`src/rtl/ff_mem_pkg.sv`:
```
// Types and default widths shared by the RAM port arbiter and the sweep engines.
package ff_mem_pkg;

  typedef enum logic [1:0] {
    OWN_NONE = 2'd0,
    OWN_T    = 2'd1,
    OWN_H    = 2'd2
  } owner_t;

  localparam int FF_ADDR_W = 20;
  localparam int FF_DATA_W = 16;

endpackage

```
`src/rtl/ram_port_arbiter.sv`:
```
// Shares one single-port RAM between the test engine (T) and the host (H).
// Grant appears the cycle after a request from idle; read data returns one cycle after its grant.
module ram_port_arbiter
  import ff_mem_pkg::*;
#(
  parameter int ADDR_W    = FF_ADDR_W,
  parameter int DATA_W    = FF_DATA_W,
  parameter int MAX_BURST = 8
) (
  input  logic              clk,
  input  logic              reset,
  input  logic              test_mode,
  input  logic              t_req,
  input  logic              t_we,
  input  logic [ADDR_W-1:0] t_addr,
  input  logic [DATA_W-1:0] t_wdata,
  input  logic              h_req,
  input  logic              h_we,
  input  logic [ADDR_W-1:0] h_addr,
  input  logic [DATA_W-1:0] h_wdata,
  output logic              t_gnt,
  output logic              h_gnt,
  output logic              t_rvalid,
  output logic              h_rvalid,
  output logic [DATA_W-1:0] t_rdata,
  output logic [DATA_W-1:0] h_rdata,
  output logic              mem_write_enable,
  output logic [ADDR_W-1:0] mem_addr,
  output logic [DATA_W-1:0] mem_wdata,
  input  logic [DATA_W-1:0] mem_rdata,
  output owner_t            owner,
  output logic [15:0]       h_blocked_cnt
);

  localparam logic [7:0] BURST_LAST = 8'(MAX_BURST - 1);

  owner_t     state;
  owner_t     state_nxt;
  logic [7:0] burst_cnt;
  logic       last_t;
  logic       burst_hit;

  assign owner     = state;
  assign burst_hit = (burst_cnt == BURST_LAST);

  always_comb begin
    state_nxt        = state;
    t_gnt            = 1'b0;
    h_gnt            = 1'b0;
    mem_write_enable = 1'b0;
    mem_addr         = '0;
    mem_wdata        = '0;

    case (state)
      OWN_T: begin
        t_gnt            = t_req;
        mem_write_enable = t_we && t_req;
        mem_addr         = t_addr;
        mem_wdata        = t_wdata;
      end
      OWN_H: begin
        h_gnt            = h_req;
        mem_write_enable = h_we && h_req;
        mem_addr         = h_addr;
        mem_wdata        = h_wdata;
      end
      default: ;
    endcase

    case (state)
      OWN_NONE: begin
        if (test_mode)
          state_nxt = t_req ? OWN_T : OWN_NONE;
        else if (t_req && h_req)
          state_nxt = last_t ? OWN_H : OWN_T;
        else if (t_req)
          state_nxt = OWN_T;
        else if (h_req)
          state_nxt = OWN_H;
      end
      // test_mode preempts the host regardless of how far into its burst it is
      OWN_H: begin
        if (test_mode || !h_req)
          state_nxt = t_req ? OWN_T : OWN_NONE;
        else if (burst_hit && t_req)
          state_nxt = OWN_T;
      end
      OWN_T: begin
        if (!t_req)
          state_nxt = (h_req && !test_mode) ? OWN_H : OWN_NONE;
        else if (!test_mode && burst_hit && h_req)
          state_nxt = OWN_H;
      end
      default: state_nxt = OWN_NONE;
    endcase
  end

  always_ff @(posedge clk or posedge reset) begin
    if (reset) begin
      state     <= OWN_NONE;
      burst_cnt <= '0;
      last_t    <= 1'b0;
    end else begin
      state <= state_nxt;
      // saturate at the limit so a lone owner keeps the port indefinitely
      if (state_nxt != state)
        burst_cnt <= '0;
      else if ((t_gnt || h_gnt) && !burst_hit)
        burst_cnt <= burst_cnt + 8'd1;
      if (t_gnt)
        last_t <= 1'b1;
      else if (h_gnt)
        last_t <= 1'b0;
    end
  end

  always_ff @(posedge clk or posedge reset) begin
    if (reset) begin
      t_rvalid      <= 1'b0;
      h_rvalid      <= 1'b0;
      t_rdata       <= '0;
      h_rdata       <= '0;
      h_blocked_cnt <= '0;
    end else begin
      t_rvalid <= t_gnt && !t_we;
      h_rvalid <= h_gnt && !h_we;
      if (t_gnt && !t_we)
        t_rdata <= mem_rdata;
      if (h_gnt && !h_we)
        h_rdata <= mem_rdata;
      if (h_req && !h_gnt && (h_blocked_cnt != 16'hFFFF))
        h_blocked_cnt <= h_blocked_cnt + 16'd1;
    end
  end

endmodule

```
`config.mk`:
```
export PLATFORM = asap7
export DESIGN_NAME = ram_port_arbiter
export DESIGN_NICKNAME = d
export VERILOG_FILES = /design/src/rtl/ff_mem_pkg.sv /design/src/rtl/ram_port_arbiter.sv
export SDC_FILE = /design/constraint.sdc
export NUM_CORES = 1
export LEC_CHECK = 0
export BUFFER_PORTS_ARGS = -buffer_cell BUFx4_ASAP7_75t_R
export CELL_PAD_IN_SITES_DETAIL_PLACEMENT = 1
export CELL_PAD_IN_SITES_GLOBAL_PLACEMENT = 2
export CORE_MARGIN = 1
export CORE_UTILIZATION = 29
export CORNER = BC
export CTS_CLUSTER_SIZE = 16
export DETAILED_ROUTE_END_ITERATION = 12
export GPL_TIMING_DRIVEN = 1
export PLACE_DENSITY = 0.85
export SKIP_CTS_REPAIR_TIMING = 1
export SLEW_MARGIN = 20
export SYNTH_ARGS = -nofsm -noshare
export SYNTH_HDL_FRONTEND = slang
export SYNTH_SLANG_ARGS = --single-unit
export TNS_END_PERCENT = 1
```
`constraint.sdc`:
```
# times in ps, capacitances in fF
create_clock -name clk -period 229 [get_ports clk]
set_input_delay 22.9 -clock clk [delete_from_list [all_inputs] [get_ports clk]]
set_output_delay 22.9 -clock clk [all_outputs]
set_load 10 [all_outputs]
```
== Yosys cells after proc, flatten, opt, wreduce, memory -nomap -nowiden ==
Cells that the tools add are included.

* Add/sub/neg operators: 2
* Eq/ne operators: 5
* Mux-type cells: 21
* Reduce and logical (&&, ||, !) cells: 23

{| class="wikitable"
|+ Operators by type and width
! cell !! number
|-
| $pmux 20 s2 || 1
|-
| $pmux 16 s2 || 1
|-
| $mux 2 || 10
|-
| $add 16x1->16 const B || 1
|-
| $mux 8 || 2
|-
| $ne 16x16->1 const B || 1
|-
| $logic_and 1x1->1 || 12
|-
| $add 8x1->8 const B || 1
|-
| $eq 8x3->1 const B || 1
|-
| $logic_not 1->1 || 6
|-
| $pmux 2 s3 || 1
|-
| $mux 1 || 5
|-
| $reduce_bool 2->1 || 2
|-
| $eq 2x1->1 const B || 1
|-
| $eq 2x2->1 const B || 1
|-
| $logic_not 2->1 || 1
|-
| $logic_or 1x1->1 || 2
|-
| $ne 2x2->1 || 1
|-
| $pmux 1 s2 || 1
|}

* Bits in registers: 61
* Input port bits: 95
* Output and inout port bits: 91
* Logic and storage cells: 59

== Depth between registers and ports, before layout ==
Gate-level depths: netlist of the first run.

* Depth after elaboration: 8
* Depth in mapped cells: 7
* Gate-level depth less buffers: 6

== Worst setup path before layout of the first run ==
Ideal clock, no wire load.

* Kind: register to output
* Start point: register state[1] (netlist: owner[1])
* End point: output port mem_addr[0]
* Arrival time: 208.7 ps
* Data required time: 206.1 ps
* Path slack: -2.6 ps
* Cell stages (with the launch flop): 6
* Path buffers: 2
* Cell sequence: DFFASRHQNx1 -> INVx1 -> AND2x2 -> BUFx2 -> BUFx2 -> AO22x1

* Word-level cells in the longest chain between the ends: 2
* Elaborated cells between the ends (all ways): 3
* Those cells by class: eq/ne: 2; mux: 1

{| class="wikitable"
|+ RTL lines
! item !! line !! text
|-
| from (decl) || ram_port_arbiter.sv:37 || <nowiki>owner_t state;</nowiki>
|-
| from (signal assigned) || ram_port_arbiter.sv:104 || <nowiki>state <= state_nxt;</nowiki>
|-
| $eq 2x2->1 / $eq 2x1->1 (equally long branches) || ram_port_arbiter.sv:54 || <nowiki>case (state)</nowiki>
|-
| $pmux 20 s2 (*) || ram_port_arbiter.sv:54 ||
|-
| to (decl) || ram_port_arbiter.sv:28 || <nowiki>output logic [ADDR_W-1:0] mem_addr,</nowiki>
|}

Every way passes the cells marked *; elsewhere a longest branch is shown, timed or not.

== Final worst setup path of the first run ==
* Start point: register state[1] (netlist: owner[1])
* End point: output port mem_addr[16]

Same word-level chain as after synthesis.

==> flow_metrics.env, run 1 <==
export IMPL_final_max_slew_viol_count=0
export IMPL_dr_pass1_iters=4
export IMPL_r2r_end="t_rdata[8]$_DFFE_PP0P_"
export IMPL_grt_util_all_layers=0.0822
export IMPL_synthFlopType="DFFASRHQNx1"
export IMPL_dieArea_um2=227
export IMPL_grt_start_max_net_pins=37
export IMPL_vias=4391
export IMPL_ir_drop_mv=4.65
export IMPL_avgSynthCellArea_um2=0.142
export IMPL_ys_top_cells_by_area="DFFASRHQNx1 (47%), AO22x1 (9.5%), OR3x1 (8.1%), OA21x2 (7.2%), INVx1 (5.4%)"
export IMPL_drv_cap=0
export IMPL_hold_viol=0
export IMPL_end_kind="output pin"
export IMPL_wire_per_inst_um=2.17
export IMPL_num_io_pins=186
export IMPL_min_delay_worst_endpoint="owner[1]$_DFF_PP0_"
export IMPL_core_area_um2=169
export IMPL_grtUsagem2=0.184
export IMPL_grt_util_m3=0.155
export IMPL_dpl_hpwl_um=1240
export IMPL_initial_core_util=0.294
export IMPL_clock_sinks=61
export IMPL_setup_viol=0
export IMPL_clkTransAtPathRegs_ps=15
export IMPL_area_growth_pct=56.5
export IMPL_nFillCells=1087
export IMPL_drt_iter0_drc=95
export IMPL_drtAntennaViolNets=0
export IMPL_drive_above_1_share=0.494
export IMPL_synth_warnings=1
export IMPL_finalPower_mw=1.92
export IMPL_netlist_area_um2=49.5
export IMPL_gr_total_overflow=0
export IMPL_required_ps=206
export IMPL_yosysTopAreaCell="DFFASRHQNx1"
export IMPL_hp_class="in -> reg"
export IMPL_port_buffers=185
export IMPL_grt_busiest_layer="M2"
export IMPL_dp_slack_ps=16.8
export IMPL_rows=48
export IMPL_reg2reg_slack_ps=12
export IMPL_ys_types=33
export IMPL_num_nets_final=710
export IMPL_clockBufferDepth=2
export IMPL_h_tree_depth=3
export IMPL_leakage_nw=44.1
export IMPL_r2r_cells=7
export IMPL_start_kind="flop"
export IMPL_fp_dieW_um=15.1
export IMPL_die_y_um=15.1
export IMPL_relSlewSlack=0.721
export IMPL_power_density_nw_per_um2=24700
export IMPL_fin_ws_ps=7.60
export IMPL_cts_tree="done"
export IMPL_grt_pass1_vias=4264
export IMPL_hold_start="t_req"
export IMPL_ys_seq_area_frac=0.467
export IMPL_gp_congestion=0.568
export IMPL_worst_slew_pin_slew_ps=89.3
export IMPL_drt_total_wl_um=1550
export IMPL_post_route_min_period_ps=221
export IMPL_use_m4=0.0376
export IMPL_status="finished clean"
export IMPL_synth_common_cells="DFFASRHQNx1 (61), INVx1 (61), OR3x1 (46), AO22x1 (36), OA21x2 (35)"
export IMPL_root_buffer="BUFx4"
export IMPL_drc=0
export IMPL_critPathArrivalTime_ps=199
export IMPL_async_flop_share=1.00
export IMPL_grt_first_pass_wirelength_um=2330
export IMPL_clock_fmax_mhz=4520
export IMPL_fin_hold_ws_ps=3.47
export IMPL_cts_buffers=9
export IMPL_rr_startpoint="owner[0]$_DFF_PP0_"
export IMPL_cp_max_fo=20
export IMPL_min_path_cells=3
export IMPL_yosys_area_top_type_share=0.467
export IMPL_ys_ff_latch=61
export IMPL_fin_skew_ps=2.82
export IMPL_final_period_utilization=0.967
export IMPL_n_antenna_cell=0
export IMPL_vias_per_cell=6.14
export IMPL_crit_type="reg -> out"
export IMPL_netlist_instances=348
export IMPL_clk_latency_ps=47
[routing by layer]
metal | up-vias | wire, um
M3 | 264 | 711
M1 | 1669 | -
M4 | 72 | 183
M5 | 2 | 53
M6 | 0 | 0
M2 | 2384 | 604
M7 | - | 0
[cell usage in the layout, fill, tap and decap left out, types with 2 or more instances in the layout]
cell type,Yosys,final
AND2x2,11,9
OR4x1,4,4
AND3x1,8,8
DFFASRHQNx1,61,61
OAI21x1,7,7
OR2x2,5,5
INVx5,0,2
AO32x1,3,3
INVx4,1,3
INVx2,1,4
AO22x1,36,36
NAND2x1,4,4
NOR3x1,2,2
AND2x4,0,2
TIEHIx1,1,61
XNOR2x2,9,9
XOR2x2,4,4
AO21x1,7,7
BUFx6f,0,6
BUFx3,2,22
OR3x1,46,45
OA211x2,4,4
NOR2x1,4,4
AND5x1,2,2
BUFx4,0,191
AND4x1,2,2
AOI21x1,2,2
INVx1,61,58
OR5x1,4,4
OR3x2,1,2
OA21x2,35,35
[cells by family after synthesis]
kind of cell | share of synthesized area
DFF | 0.467
other | 0.000883
buffers and inverters | 0.0839
xor gates and xnor gates | 0.0456
AOI/OAI and AO/OA | 0.223
and+or+nand+nor | 0.179
[cell type report]
type	count	area, um^2	area share
well taps	96	2.80	0.0361
inverters	63	2.86	0.0369
clock inverters	4	0.379	0.00489
clock buffers	11	1.33	0.0171
tie cells	61	2.67	0.0344
repair buffers	213	21.8	0.282
flip-flops and latches	61	23.1	0.298
multi-input cells	206	22.5	0.290
[sequential cells by signal, summed over array words and instances (netlist names)]
name and count:
h_blocked_cnt 16, burst_cnt 8, owner 2, h_rdata 16
t_rvalid 1, last_t 1, h_rvalid 1, t_rdata 16
[worst max path at each step]
stage | startpoint | endpoint | slack (ps)
3_3_place_gp | h_blocked_cnt[2]$_DFFE_PP0P_ | h_blocked_cnt[3]$_DFFE_PP0P_ | 23
3_5_place_dp | h_blocked_cnt[2]$_DFFE_PP0P_ | h_blocked_cnt[3]$_DFFE_PP0P_ | 17
6_report | owner[1]$_DFF_PP0_ | mem_addr[16] | 8
5_1_grt | owner[0]$_DFF_PP0_ | mem_write_enable | -0.5
4_1_cts | owner[0]$_DFF_PP0_ | mem_wdata[15] | -23
2_1_floorplan | owner[1]$_DFF_PP0_ | burst_cnt[2]$_DFFE_PP0P_ | 17
[critical path, stage by stage, from the launching register on]
cell	delay [ps]
DFFASRHQNx1	46
BUFx3	17
INVx2	6
AND2x4	16
BUFx12f	16
AO22x1	20
BUFx4	25
[per-stage QoR]
step | cells | TNS (ps) | utilization | instance area [um^2]
floorplan | 408 | 0 | - | 52.2
global placement | 684 | 0 | 0.437 | 73.8
detailed placement | 684 | 0 | 0.437 | 73.8
CTS | 699 | -696 | 0.447 | 75.5
global route | 715 | -0.533 | 0.459 | 77.5
finish | 715 | 0 | 0.459 | 77.5
[power by group]
part | total [mW] | internal, mW | switching (mW)
sequential | 0.532 | 0.484 | 0.0480
combinational | 1.07 | 0.423 | 0.646
clock | 0.314 | 0.154 | 0.160
total | 1.92 | 1.06 | 0.854
Note: power is estimated with default switching activity, not from simulation.
==> run 2, diff against run 1 <==
--- a/config.mk
+++ b/config.mk
@@ -15,6 +15,7 @@
 export DETAILED_ROUTE_END_ITERATION = 12
 export GPL_TIMING_DRIVEN = 1
 export PLACE_DENSITY = 0.85
+export RECOVER_POWER = 50
 export SKIP_CTS_REPAIR_TIMING = 1
 export SLEW_MARGIN = 20
 export SYNTH_ARGS = -nofsm -noshare
==> flow_metrics.env, run 2 (synthesis results as in run 1) <==
export IMPL_status="finished clean"
export IMPL_drive_above_1_share=0.493
export IMPL_cp_slowest_cell="DFFASRHQNx1"
export IMPL_drc=0
export IMPL_rows=48
export IMPL_min_delay_worst_endpoint="owner[1]$_DFF_PP0_"
export IMPL_dp_cells=684
export IMPL_gr_total_overflow=0
export IMPL_end_kind="output pin"
export IMPL_worst_slew_pin_slew_ps=163
export IMPL_r2r_end="t_rdata[8]$_DFFE_PP0P_"
export IMPL_finalPower_mw=1.92
export IMPL_reg2reg_slack_ps=12
export IMPL_clkTransAtPathRegs_ps=15
export IMPL_grt_first_pass_wirelength_um=2330
export IMPL_drt_total_wl_um=1550
export IMPL_final_max_slew_viol_count=0
export IMPL_h_tree_depth=3
export IMPL_root_buffer="BUFx4"
export IMPL_num_nets_final=710
export IMPL_grt_util_all_layers=0.0822
export IMPL_port_buffers=185
export IMPL_initial_core_util=0.294
export IMPL_ir_drop_mv=4.65
export IMPL_area_growth_pct=56.3
export IMPL_hp_class="in -> reg"
export IMPL_n_antenna_cell=0
export IMPL_start_kind="flop"
export IMPL_cp_max_fo=20
export IMPL_drtAntennaViolNets=0
export IMPL_final_common_cell="BUFx4"
export IMPL_clock_fmax_mhz=4520
export IMPL_die_y_um=15.1
export IMPL_post_route_min_period_ps=221
export IMPL_required_ps=206
export IMPL_seq_area_um2=23.1
export IMPL_cts_tree="done"
export IMPL_drt_iter0_drc=95
export IMPL_num_io_pins=186
export IMPL_crit_chain="BUFx3, INVx2, AND2x4, BUFx12f, AO22x1, BUFx4"
export IMPL_gp_congestion=0.568
export IMPL_rr_startpoint="owner[0]$_DFF_PP0_"
export IMPL_drv_cap=0
export IMPL_vias=4388
export IMPL_top_regs="h_blocked_cnt (16), h_rdata (16), t_rdata (16)"
export IMPL_dieArea_um2=227
export IMPL_multiInputGateArea_um2=22.5
export IMPL_clockBufferDepth=2
export IMPL_min_path_cells=3
export IMPL_core_area_um2=169
export IMPL_vias_per_cell=6.14
export IMPL_grt_util_m3=0.155
export IMPL_fin_cells=715
export IMPL_final_period_utilization=0.967
export IMPL_wire_per_inst_um=2.17
export IMPL_grt_busiest_layer="M2"
export IMPL_r2r_cells=7
export IMPL_final_area_um2=77.4
export IMPL_grtUsagem2=0.184
export IMPL_crit_type="reg -> out"
export IMPL_layout_common_cells="BUFx4 (191), DFFASRHQNx1 (61), TIEHIx1 (61), INVx1 (59), OR3x1 (45)"
export IMPL_relSlewSlack=0.491
export IMPL_use_m4=0.0376
export IMPL_dr_pass1_iters=4
export IMPL_fp_dieW_um=15.1
export IMPL_cpPeakStageDelay_ps=46
export IMPL_leakage_nw=44.0
export IMPL_grt_pass1_vias=4264
export IMPL_clk_latency_ps=47
export IMPL_hold_viol=0
export IMPL_hold_start="t_req"
export IMPL_clock_sinks=61
export IMPL_cts_buffers=9
export IMPL_grt_start_max_net_pins=37
export IMPL_critPathArrivalTime_ps=199
export IMPL_place_area_um2=73.8
export IMPL_setup_viol=0
export IMPL_nFillCells=1088
export IMPL_dpl_hpwl_um=1240
export IMPL_power_density_nw_per_um2=24700
export IMPL_fin_skew_ps=2.82
-- run 2: changes by cell type in the layout (fill, tap and decap cells not counted) --
cell    change
BUFx2       +1
BUFx6f      -1
INVx1       +1
INVx2       -1
-- run 2: routing by layer --
layer / vias to the layer above / wire (um)
M3: 263 / 711
M1: 1669 / -
M6: 0 / 0
M4: 72 / 183
M7: - / 0
M2: 2382 / 604
M5: 2 / 53
-- run 2: cell type report --
cell class              count  area share
flip-flops and latches     61       0.299
multi-input cells         206       0.291
repair buffers            213       0.281
inverters                  63      0.0367
well taps                  96      0.0362
tie cells                  61      0.0345
clock buffers              11      0.0171
clock inverters             4     0.00490
-- run 2: how the worst max path moves through the flow --
stage	from	endpoint	slack, ps
finish	owner[1]$_DFF_PP0_	mem_addr[16]	8
global route	owner[0]$_DFF_PP0_	mem_write_enable	-0.5
CTS	owner[0]$_DFF_PP0_	mem_wdata[15]	-23
detailed placement	h_blocked_cnt[2]$_DFFE_PP0P_	h_blocked_cnt[3]$_DFFE_PP0P_	17
global placement	h_blocked_cnt[2]$_DFFE_PP0P_	h_blocked_cnt[3]$_DFFE_PP0P_	23
floorplan	owner[1]$_DFF_PP0_	burst_cnt[2]$_DFFE_PP0P_	17
-- run 2: report_power, final --
part | internal [mW] | leakage (nW) | switching [mW]
combinational | 0.423 | 35.4 | 0.646
sequential | 0.484 | 7.18 | 0.0480
clock | 0.154 | 1.36 | 0.160
-- run 2: stage by stage --
step | setup TNS [ps] | worst slack [ps] | utilization | hold WS (ps)
finish | 0 | 7.60 | 0.459 | 3.47
global route | -0.533 | -0.533 | 0.459 | 0.956
CTS | -696 | -23.0 | 0.447 | -3.66
detailed placement | 0 | 16.8 | 0.437 | 41.4
global placement | 0 | 22.7 | 0.437 | 41.5
floorplan | 0 | 17.0 | - | 32.0
-- run 2: critical path, delay by kind of cell (launching register included) --
kind | cells | cell delay (ps)
buffers and inverters | 4 | 63
DFF | 1 | 46
AOI/OAI and AO/OA | 1 | 20
and+or+nand+nor | 1 | 16
==> run 3, diff against run 2 <==
--- a/config.mk
+++ b/config.mk
@@ -8,6 +8,7 @@
 export BUFFER_PORTS_ARGS = -buffer_cell BUFx4_ASAP7_75t_R
 export CELL_PAD_IN_SITES_DETAIL_PLACEMENT = 1
 export CELL_PAD_IN_SITES_GLOBAL_PLACEMENT = 2
+export CORE_ASPECT_RATIO = 1.25
 export CORE_MARGIN = 1
 export CORE_UTILIZATION = 29
 export CORNER = BC
==> flow_metrics.env, run 3 (synthesis results as in run 1) <==
export IMPL_routed_wl_m3_um=715
export IMPL_worst_slew_pin_slew_ps=205
export IMPL_vias=4468
export IMPL_clk_latency_ps=45
export IMPL_h_tree_depth=3
export IMPL_m2_length_um=520
export IMPL_dp_slack_ps=18.7
export IMPL_dieArea_um2=227
export IMPL_hold_start="t_req"
export IMPL_clock_fmax_mhz=4290
export IMPL_clock_sinks=61
export IMPL_drt_total_wl_um=1530
export IMPL_setup_viol=3
export IMPL_dr_pass1_iters=3
export IMPL_power_density_nw_per_um2=24600
export IMPL_rr_startpoint="h_blocked_cnt[2]$_DFFE_PP0P_"
export IMPL_rsz0062_at_grt="yes"
export IMPL_relSlewSlack=0.360
export IMPL_finalPower_mw=1.91
export IMPL_area_growth_pct=56.4
export IMPL_core_area_um2=166
export IMPL_final_area_um2=77.4
export IMPL_start_kind="flop"
export IMPL_hold_viol=0
export IMPL_die_y_um=16.6
export IMPL_drv_cap=0
export IMPL_end_kind="output pin"
export IMPL_required_ps=206
export IMPL_grt_pass1_vias=4470
export IMPL_ir_drop_mv=4.61
export IMPL_root_buffer="BUFx4"
export IMPL_final_util=0.466
export IMPL_dpl_hpwl_um=1230
export IMPL_grt_start_max_net_pins=37
export IMPL_drtAntennaViolNets=0
export IMPL_rows=53
export IMPL_clkTransAtPathRegs_ps=15
export IMPL_fin_ws_ps=-3.96
export IMPL_dr_wl_m4_um=131
export IMPL_leakage_nw=44.2
export IMPL_fin_skew_ps=2.24
export IMPL_drt_iter0_drc=71
export IMPL_drc=0
export IMPL_cts_buffers=9
export IMPL_final_common_cell="BUFx4"
export IMPL_wire_per_inst_um=2.13
export IMPL_final_period_utilization=1.02
export IMPL_critPathArrivalTime_ps=210
export IMPL_layout_common_cells="BUFx4 (171), DFFASRHQNx1 (61), TIEHIx1 (61), INVx1 (60), OR3x1 (45)"
export IMPL_clockBufferDepth=2
export IMPL_cts_tree="done"
export IMPL_place_area_um2=74.0
export IMPL_hp_class="in -> reg"
export IMPL_drive_above_1_share=0.484
export IMPL_initial_core_util=0.298
export IMPL_num_nets_final=703
export IMPL_nFillCells=1112
export IMPL_cp_max_fo=20
export IMPL_num_io_pins=186
export IMPL_violations="setup timing"
export IMPL_vias_per_cell=6.24
export IMPL_port_buffers=185
export IMPL_top_regs="h_blocked_cnt (16), h_rdata (16), t_rdata (16)"
export IMPL_post_route_min_period_ps=233
export IMPL_crit_type="reg -> out"
export IMPL_gr_total_overflow=0
export IMPL_n_antenna_cell=0
export IMPL_fp_dieW_um=13.7
export IMPL_status="finished, violations left"
export IMPL_grt_util_all_layers=0.0810
export IMPL_grt_first_pass_wirelength_um=2330
export IMPL_critPathLaunch="owner[1]$_DFF_PP0_"
export IMPL_fin_hold_ws_ps=3.97
export IMPL_final_max_slew_viol_count=0
export IMPL_gp_congestion=0.563
[run 3: cell types whose count changed in the layout (fill, tap and decap cells not counted), moves of 3 or more]
cell	previous run	this run
BUFx4	191	171
BUFx3	22	19
BUFx4f	1	4
BUFx6f	5	18
[run 3: worst paths after layout]
path,end,slack (ps),depth (start not counted)
max in group asynchronous,burst_cnt[4]$_DFFE_PP0P_,117,3
min in group asynchronous,t_rdata[9]$_DFFE_PP0P_,33,2
worst min-delay path,owner[1]$_DFF_PP0_,4,3
worst min register to register,last_t$_DFFE_PP0P_,43,1
worst max-delay path,mem_addr[10],-4,6
worst max register to register,h_blocked_cnt[5]$_DFFE_PP0P_,15,5
[run 3: area by class of cell]
| cell class | count | area, um^2 | share of cell area |
|---|---|---|---|
| flip-flops and latches | 61 | 23.1 | 0.299 |
| multi-input cells | 205 | 22.4 | 0.289 |
| repair buffers | 207 | 21.8 | 0.281 |
| well taps | 106 | 3.09 | 0.0399 |
| inverters | 63 | 2.83 | 0.0365 |
| tie cells | 61 | 2.67 | 0.0345 |
| clock buffers | 12 | 1.50 | 0.0194 |
| clock inverters | 1 | 0.0729 | 0.000941 |
[run 3: where the power goes]
| part | internal (mW) | switching (mW) |
|---|---|---|
| combinational | 0.424 | 0.649 |
| sequential | 0.485 | 0.0485 |
| clock | 0.164 | 0.136 |
[run 3: per-layer routing]
layer	global-route usage	vias to the layer above	part of all wire
M7	0	-	0
M6	0	0	0
M5	0.0569	2	0.10
M4	0.0337	172	0.086
M3	0.156	311	0.47
M2	0.154	2331	0.34
M1	-	1652	-
[run 3: worst max-delay path: stages (launching register included)]
cell	delay (ps)
DFFASRHQNx1	50
BUFx3	18
INVx2	6
AND2x6	21
BUFx12f	17
AO22x1	21
BUFx4	26
[run 3: through the flow]
step	cells	setup TNS, ps
after global routing	716	-193
after floorplan	408	0
after global placement	695	0
after CTS	708	-665
after detailed placement	695	0
final	716	-7.00
